File: src/rtl/mult_pkg.sv
// Shared definitions for the iterative shift-add multiplier:
// FSM state encoding and the iteration-counter width helper.
package mult_pkg;

  typedef enum logic [1:0] {
    ST_IDLE = 2'd0,
    ST_CALC = 2'd1,
    ST_FIX  = 2'd2
  } mult_state_e;

  // Counter wide enough to hold 0..width inclusive.
  function automatic int cnt_w(input int width);
    return $clog2(width + 1);
  endfunction

endpackage

File: src/rtl/mult_neg.sv
// Conditional two's-complement negate. Used for operand magnitude
// extraction and for the final sign fix-up of the product.
module mult_neg
  import mult_pkg::*;
#(
  parameter int W = 32
) (
  input  logic         neg_i,
  input  logic [W-1:0] val_i,
  output logic [W-1:0] val_o
);

  // Negate when requested; the most negative value maps onto itself,
  // which reads correctly as its magnitude when treated as unsigned.
  assign val_o = neg_i ? (~val_i + W'(1)) : val_i;

endmodule

File: src/rtl/seq_multiplier.sv
// Iterative WIDTH x WIDTH -> 2*WIDTH shift-add multiplier, one multiplier
// bit per cycle, with per-operation signed/unsigned select.
// Optional build macro: MULT_EARLY_TERM_EN -- leave CALC as soon as the
// remaining multiplier bits are all zero (same result, shorter latency).
//
// Handshake: start is accepted on a clock edge where busy==0 (including
// the cycle in which done is high); operands and is_signed are sampled on
// that edge only. busy is high from the following edge until the done
// edge; done is a single-cycle pulse and product is valid from then on,
// held until the next done or reset. start while busy is ignored.
module seq_multiplier
  import mult_pkg::*;
#(
  parameter int WIDTH = 32
) (
  input  logic               clk,
  input  logic               resetn,
  input  logic               start,
  input  logic               is_signed,
  input  logic [WIDTH-1:0]   op_a,
  input  logic [WIDTH-1:0]   op_b,
  output logic               busy,
  output logic               done,
  output logic [2*WIDTH-1:0] product,
  output logic [1:0]         dbg_state_o
);

  localparam int CNT_W = cnt_w(WIDTH);

  mult_state_e        state_q, state_d;
  logic [2*WIDTH-1:0] mcand_q, mcand_d;
  logic [WIDTH-1:0]   mplier_q, mplier_d;
  logic [2*WIDTH-1:0] acc_q, acc_d;
  logic [CNT_W-1:0]   cnt_q, cnt_d;
  logic               sign_q, sign_d;
  logic [2*WIDTH-1:0] product_q, product_d;
  logic               done_q, done_d;

  logic [WIDTH-1:0]   abs_a, abs_b;
  logic [2*WIDTH-1:0] fixed_acc;
  logic               last_calc;

  mult_neg #(.W(WIDTH)) u_abs_a (
    .neg_i (is_signed & op_a[WIDTH-1]),
    .val_i (op_a),
    .val_o (abs_a)
  );

  mult_neg #(.W(WIDTH)) u_abs_b (
    .neg_i (is_signed & op_b[WIDTH-1]),
    .val_i (op_b),
    .val_o (abs_b)
  );

  mult_neg #(.W(2*WIDTH)) u_fix (
    .neg_i (sign_q),
    .val_i (acc_q),
    .val_o (fixed_acc)
  );

  // Decide whether the current CALC cycle is the final one.
`ifdef MULT_EARLY_TERM_EN
  always_comb begin
    last_calc = (mplier_q[WIDTH-1:1] == '0) || (cnt_q == CNT_W'(WIDTH - 1));
  end
`else
  always_comb begin
    last_calc = (cnt_q == CNT_W'(WIDTH - 1));
  end
`endif

  // Next-state and datapath update for IDLE -> CALC -> FIX -> IDLE.
  always_comb begin
    state_d   = state_q;
    mcand_d   = mcand_q;
    mplier_d  = mplier_q;
    acc_d     = acc_q;
    cnt_d     = cnt_q;
    sign_d    = sign_q;
    product_d = product_q;
    done_d    = 1'b0;
    case (state_q)
      ST_IDLE: begin
        if (start) begin
          mcand_d  = {{WIDTH{1'b0}}, abs_a};
          mplier_d = abs_b;
          sign_d   = is_signed & (op_a[WIDTH-1] ^ op_b[WIDTH-1]);
          acc_d    = '0;
          cnt_d    = '0;
          state_d  = ST_CALC;
        end
      end
      ST_CALC: begin
        if (mplier_q[0]) begin
          acc_d = acc_q + mcand_q;
        end
        mcand_d  = mcand_q << 1;
        mplier_d = mplier_q >> 1;
        cnt_d    = cnt_q + CNT_W'(1);
        if (last_calc) begin
          state_d = ST_FIX;
        end
      end
      ST_FIX: begin
        product_d = fixed_acc;
        done_d    = 1'b1;
        state_d   = ST_IDLE;
      end
      default: begin
        state_d = ST_IDLE;
      end
    endcase
  end

  // State and datapath registers with synchronous active-low reset.
  always_ff @(posedge clk) begin
    if (!resetn) begin
      state_q   <= ST_IDLE;
      mcand_q   <= '0;
      mplier_q  <= '0;
      acc_q     <= '0;
      cnt_q     <= '0;
      sign_q    <= 1'b0;
      product_q <= '0;
      done_q    <= 1'b0;
    end else begin
      state_q   <= state_d;
      mcand_q   <= mcand_d;
      mplier_q  <= mplier_d;
      acc_q     <= acc_d;
      cnt_q     <= cnt_d;
      sign_q    <= sign_d;
      product_q <= product_d;
      done_q    <= done_d;
    end
  end

  assign busy        = (state_q != ST_IDLE);
  assign done        = done_q;
  assign product     = product_q;
  assign dbg_state_o = state_q;

endmodule
File: config.mk
export PLATFORM = ihp-sg13g2
export DESIGN_NAME = seq_multiplier
export DESIGN_NICKNAME = d
export VERILOG_FILES = /design/src/rtl/mult_pkg.sv /design/src/rtl/mult_neg.sv /design/src/rtl/seq_multiplier.sv
export SDC_FILE = /design/constraint.sdc
export NUM_CORES = 1
export LEC_CHECK = 0
export ABC_AREA = 1
export BUFFER_PORTS_ARGS = -buffer_cell sg13g2_buf_1
export CELL_PAD_IN_SITES_DETAIL_PLACEMENT = 2
export CELL_PAD_IN_SITES_GLOBAL_PLACEMENT = 2
export CORE_ASPECT_RATIO = 0.5
export CORE_MARGIN = 30
export CORE_UTILIZATION = 41
export CTS_CLUSTER_SIZE = 4
export DETAILED_ROUTE_END_ITERATION = 6
export MAX_ROUTING_LAYER = Metal4
export PLACE_DENSITY_LB_ADDON = 0.05
export RECOVER_POWER = 50
export SLEW_MARGIN = 20
export SYNTH_ARGS = -nofsm -noshare
export SYNTH_HDL_FRONTEND = slang
export SYNTH_SLANG_ARGS = --single-unit
File: constraint.sdc
create_clock -name clk -period 5.2 [get_ports clk]
set_clock_uncertainty 0.2 [all_clocks]
set_input_delay 0.78 -clock clk [delete_from_list [all_inputs] [get_ports clk]]
set_output_delay 0.78 -clock clk [all_outputs]
set_load 0.01 [all_outputs]
==> results of run 1 <==
path summary, 6_finish.rpt:
| check | end | slack (ns) | cells after the start |
|---|---|---|---|
| min reg2reg | cnt_q[4] | 0.1 | 2 |
| max | product[62] | 0.77 | 34 |
| min | cnt_q[4] | 0.1 | 2 |
| max reg2reg | product[62] | 0.77 | 34 |
metal layers:
metal,share of wire [%],GRT usage [%]
Metal2,56,22.63
Metal3,42,13.83
Metal4,1.2,0.05308
Metal5,0,-
worst max-delay path: cells and delay by family (launching register included):
family | cells | cell delay [ns]
compound gates | 2 | 0.23
buf+inv | 2 | 0.08
flops | 1 | 0.26
simple gates | 30 | 3.49
layout by cell type, fill, tap and decap left out, drive strengths merged, types with 6 or more instances in the layout:
master / Yosys / final
nand2: 398 / 398
nor4: 6 / 6
buf: 151 / 341
a21o: 36 / 36
nor2b: 30 / 30
xnor2: 105 / 105
dfrbpq: 234 / 234
a21oi: 211 / 211
nand2b: 35 / 35
tiehi: 1 / 234
nand3: 51 / 51
o21ai: 205 / 205
inv: 219 / 220
and2: 10 / 10
a22oi: 99 / 99
xor2: 34 / 34
nand4: 7 / 7
nand3b: 7 / 7
nor3: 24 / 24
nor2: 276 / 276
cell families after synthesis:
logic type                Yosys count  synth area share [%]
and+or+nand+nor                   850                 23.88
xor gates and xnor gates          139                 7.246
buffers and inverters             370                 8.451
DFF                               234                 41.17
other                               1               0.02606
AOI/OAI and AO/OA                 554                 19.23
report_power, final:
group	switching (mW)	internal [mW]	total, mW
sequential	0.0355	2.51	2.55
combinational	0.275	0.121	0.397
clock	0.820	2.25	3.07
registers in the layout, summed over array words and instances, names as in the netlist:
register / count
acc_q: 64
mplier_q: 32
product: 64
sign_q: 1
dbg_state_o: 2
mcand_q: 64
cnt_q: 6
done: 1
cell type report:
| type | instances | share of cell area (%) |
|---|---|---|
| clock buffers | 81 | 10.82 |
| inverters | 219 | 3.606 |
| multi-input cells | 1543 | 41.25 |
| tie cells | 234 | 5.000 |
| repair buffers | 260 | 5.556 |
| clock inverters | 1 | 0.02137 |
| flip-flops and latches | 234 | 33.75 |
==> impl_metrics.ini, run 1 <==
[sta]
slew_headroom_pct = 82.32
fin_hold_ws_ns = 0.09815
rsz0062_at_grt = no
min_period_ns = 4.430
worst_slack_ns = 0.7703
slew_violations = 0
finalSetupViolCount = 0
final.setup.tns_ns = 0
hold_viol = 0
max_freq_mhz = 225.7
tightest_slew_ns = 0.4433
fanout_violations = 1
post-route-period-util_pct = 85.19

[global_routing]
gr-usage-all-layers_pct = 12.31
grt_pass1_vias = 16210
grt_pass1_wl_mm = 111.2
grt_max_degree = 17
grt_overflow = 0
antenna_found_initial = 0

[critical_path]
cp.required_ns = 5.19
crit_path_end_kind = flop
critPathLaunchType = flop
slowest_stage = dfrbpq_1
worst-path-max-fanout = 6
critPathMaxStageDelay_ns = 0.26
startpoint = acc_q[1]
r2r-start = acc_q[1]
cp.arrival_ns = 4.42
critPathKind = reg -> reg

[floorplan]
pin_count = 136
core_area_um2 = 66800
taps = 0
die_h_um = 244.3
initial_core_util_pct = 41.69
dieArea_um2 = 104700
die_w_um = 428.6
rows = 48

[clocking]
cts.sinks = 234
cts_setup_buffers = 0
hold_buffers = 0
cts_tree = built
clock_latency_ns = 0.32
ctsResizeCount = 0
clk_pin_slew_ns = 0.02
cts_buffers = 76
cts-htree-levels = 4
root_buffer = buf_16
clockBufferDepth = 3

[cells_and_area]
fin_nets = 2636
multi_input_area_um2 = 14010
final_util_pct = 50.85
layout-drive-gt1-share_pct = 4.238
fillerInstances = 4447
antenna_cells = 0
area_growth_syn_to_layout_pct = 21.96
fin_area_um2 = 33970
fin_cells = 2572
seq_area_um2 = 11460

[route]
wl_mm = 70.68
ant_nets = 0
wl_metal3_mm = 29.89
drt_iter0_markers = 638
drc = 0
dr_wl_metal4_um = 867
routed_via_density = 5.615
num_vias = 14443
drt-pass1-iter-count = 4
wl_per_cell_um = 27.48
wl_metal2_mm = 39.92

[synth]
synth_cells = 2148
yosysTopAreaCellShare_pct = 41.17
yosys-top-cells-area = dfrbpq_1 (41%), nand2_1 (10%), nor2_1 (6.9%)
yosys.area.top_type = dfrbpq_1
synth_ff_type = dfrbpq_1
ys_warn_count = 1
synth_most_common_cell = nand2_1
yosysUniqueCellTypes = 34
yosys-top-cells-count = nand2_1 (390), nor2_1 (265), dfrbpq_1 (234)
yosys_register_bits = 234
seq_area_frac_synth_pct = 41.17
synth_area_per_cell_um2 = 12.97
syn-cell-area_um2 = 27850

[hold_path]
hold_class = reg -> reg
worstHoldStart = cnt_q[4]

[pwr]
total_power_mw = 6.021
power.leakage_nw = 2165
peakVddDrop_uv = 4866
pwr_density_cell_nw_per_um2 = 177.3

[status]
violations = max-fanout violations
status = finished, violations left

[place]
preCtsSetupSlack_ns = 0.6324
place.gp.congestion = 0.6219
dp_hpwl_mm = 55.00
dpl_cell_area_um2 = 30300
dp_cells = 2490
portBuffers = 135

[job]
maxCapViolCount = 0
Note: power is estimated with default switching activity, not from simulation.
==> run 2: changes to the inputs <==
- SYNTH_HIERARCHICAL: not set -> 1
==> run 2 against run 1 <==
Compared with the run above: the flow still finishes with violations (max-fanout violations); fmax rose by 28%; die area rose by 1.9%; register-to-register slack improved by 0.96 ns; wire length rose by 7.2%; combinational power fell by 9.6%; via count rose by 6.0%; clock power barely moved; largest cell class unchanged.
==> impl_metrics.ini, run 2 <==
[status]
status = finished, violations left
violations = max-fanout violations

[cells_and_area]
antenna_cells = 0
layout-drive-gt1-share_pct = 6.467
final_util_pct = 50.77
fin_cells = 2706
layout_common_cells = inv_1 (326), nand2_1 (306), nor2_1 (264)
fin_area_um2 = 35030
final_common_cell = inv_1
fin_nets = 2770
area_growth_syn_to_layout_pct = 22.90

[sta]
max_freq_mhz = 288.1
fin_hold_ws_ns = 0.08520
hold_viol = 0
final.setup.tns_ns = 0
rsz0062_at_grt = no
tightest_slew_ns = 0.5178
worst_slack_ns = 1.730
finalSetupViolCount = 0
min_period_ns = 3.470
slew_violations = 0
fanout_violations = 1
post-route-period-util_pct = 66.74
slew_headroom_pct = 79.35

[pwr]
total_power_mw = 5.962
p_comb_share_pct = 6.0
peakVddDrop_uv = 3954
p_int_mw = 4.860
power_switching_mw = 1.099
p_clk_share_pct = 51.6
pwr_density_cell_nw_per_um2 = 170.2
power.leakage_nw = 2240
seq_power_share_pct = 42.4
power_switching_share_pct = 18.44

[critical_path]
crit_path_end_kind = flop
path_common_cell = nand4_1
critPathLaunchType = flop
critPathMaxStageDelay_ns = 0.31
worst-path-buf-inv = 1
critPathKind = reg -> reg
slowest_stage = nand4_1
worst-path-max-fanout = 5
crit_chain = nor2_1 -> nand4_1 -> nor3_1 -> nand4_1 -> nor3_1 -> nand4_1 -> nor3_2 -> nand4_1 -> nor3_2 -> nand2_2 -> nand2_2 -> nand3_1 -> nor2b_2 -> nand2_1 -> xor2_1 -> inv_1 -> a21oi_1
cp.required_ns = 5.18
rrSetupSlack_ns = 1.73
path_delay_family = simple AND/OR/NAND/NOR gates
cp.arrival_ns = 3.45

[place]
dp_hpwl_mm = 59.11
portBuffers = 135
dp_cells = 2624
dpl_cell_area_um2 = 31380
place.gp.congestion = 0.6225
preCtsSetupSlack_ns = 2.012

[clocking]
cts_tree = built
clk_pin_slew_ns = 0.02
hold_buffers = 0
cts-htree-levels = 4
cts.sinks = 234
clockBufferDepth = 3
clock_latency_ns = 0.32
cts_setup_buffers = 0
ctsResizeCount = 0
cts_buffers = 76
root_buffer = buf_16

[synth]
yosys-top-cells-area = dfrbpq_1 (40%), nand2_1 (7.8%), o21ai_1 (6.8%)
synth_cells = 2225
synthSimpleGateAreaFrac_pct = 26.96
synth_most_common_cell = inv_1
synthXorXnorAreaFrac_pct = 7.182
synth_ff_type = dfrbpq_1
yosys.area.top_type = dfrbpq_1
syn-cell-area_um2 = 28500
synth_compound_area_share_pct = 17.04
synthMuxAreaShare_pct = 0
yosys-top-cells-count = inv_1 (326), nand2_1 (306), nor2_1 (262)
synth_comb_area_leader = simple AND/OR/NAND/NOR gates
seq_area_frac_synth_pct = 40.23
ys_warn_count = 6
yosys_register_bits = 234
yosysTopAreaCellShare_pct = 40.23
yosysUniqueCellTypes = 30
synth_area_per_cell_um2 = 12.81

[route]
num_vias = 15312
ant_nets = 0
drt-pass1-iter-count = 4
wl_per_cell_um = 28.01
drc = 0
routed_via_density = 5.659
wl_mm = 75.80
drt_iter0_markers = 552

[global_routing]
antenna_found_initial = 0
grt_pass1_wl_mm = 118.8
grt_max_degree = 17
gr-usage-all-layers_pct = 12.70
grt_overflow = 0
grt_pass1_vias = 17148

[floorplan]
die_h_um = 246.4
initial_core_util_pct = 41.31
rows = 49
taps = 0
core_area_um2 = 68990
dieArea_um2 = 106700
die_w_um = 432.9
pin_count = 136

[job]
maxCapViolCount = 0

[hold_path]
hold_class = reg -> reg
-- run 2: path summary, 6_finish.rpt --
kind                               start        endpoint  depth (start not counted)
worst min register to register  cnt_q[5]  dbg_state_o[1]                          1
worst max-delay path            acc_q[0]     product[62]                         17
worst max register to register  acc_q[0]     product[62]                         17
worst min-delay path            cnt_q[5]  dbg_state_o[1]                          1
-- run 2: routing by layer --
| layer | wire, um | up-vias | global-route usage (%) |
|---|---|---|---|
| Metal5 | 0 | - | - |
| Metal2 | 41040 | 7086 | 22.39 |
| Metal3 | 33580 | 144 | 14.97 |
| Metal1 | - | 8082 | - |
| Metal4 | 1179 | 0 | 0.1486 |
-- run 2: area by class of cell --
cell class                      count  area (um^2)
Fill cell                        4642        33960
Multi-Input combinational cell   1574        14550
Sequential cell                   234        11460
Clock buffer                       81         3674
Timing Repair Buffer              256         1858
Inverter                          326         1774
Tie cell                          234         1698
Clock inverter                      1        7.258
-- run 2: logic make-up (layout without fill, tap and decap cells) --
family | after synthesis | in the layout
XOR/XNOR | 141 | 141
other | 1 | 234
AO/OA/AOI/OAI | 508 | 508
flip-flops | 234 | 234
AND/OR/NAND/NOR | 925 | 925
buffers and inverters | 416 | 664
-- run 2: power by group through the flow --
stage / registers (mW) / clock network, mW / logic (mW)
global route: 2.53 / 3.19 / 0.410
detailed placement: 2.54 / 0 / 0.355
global placement: 2.54 / 0 / 0.347
finish: 2.53 / 3.08 / 0.359
CTS: 2.53 / 3.10 / 0.360
floorplan: 2.53 / 0 / 0.238
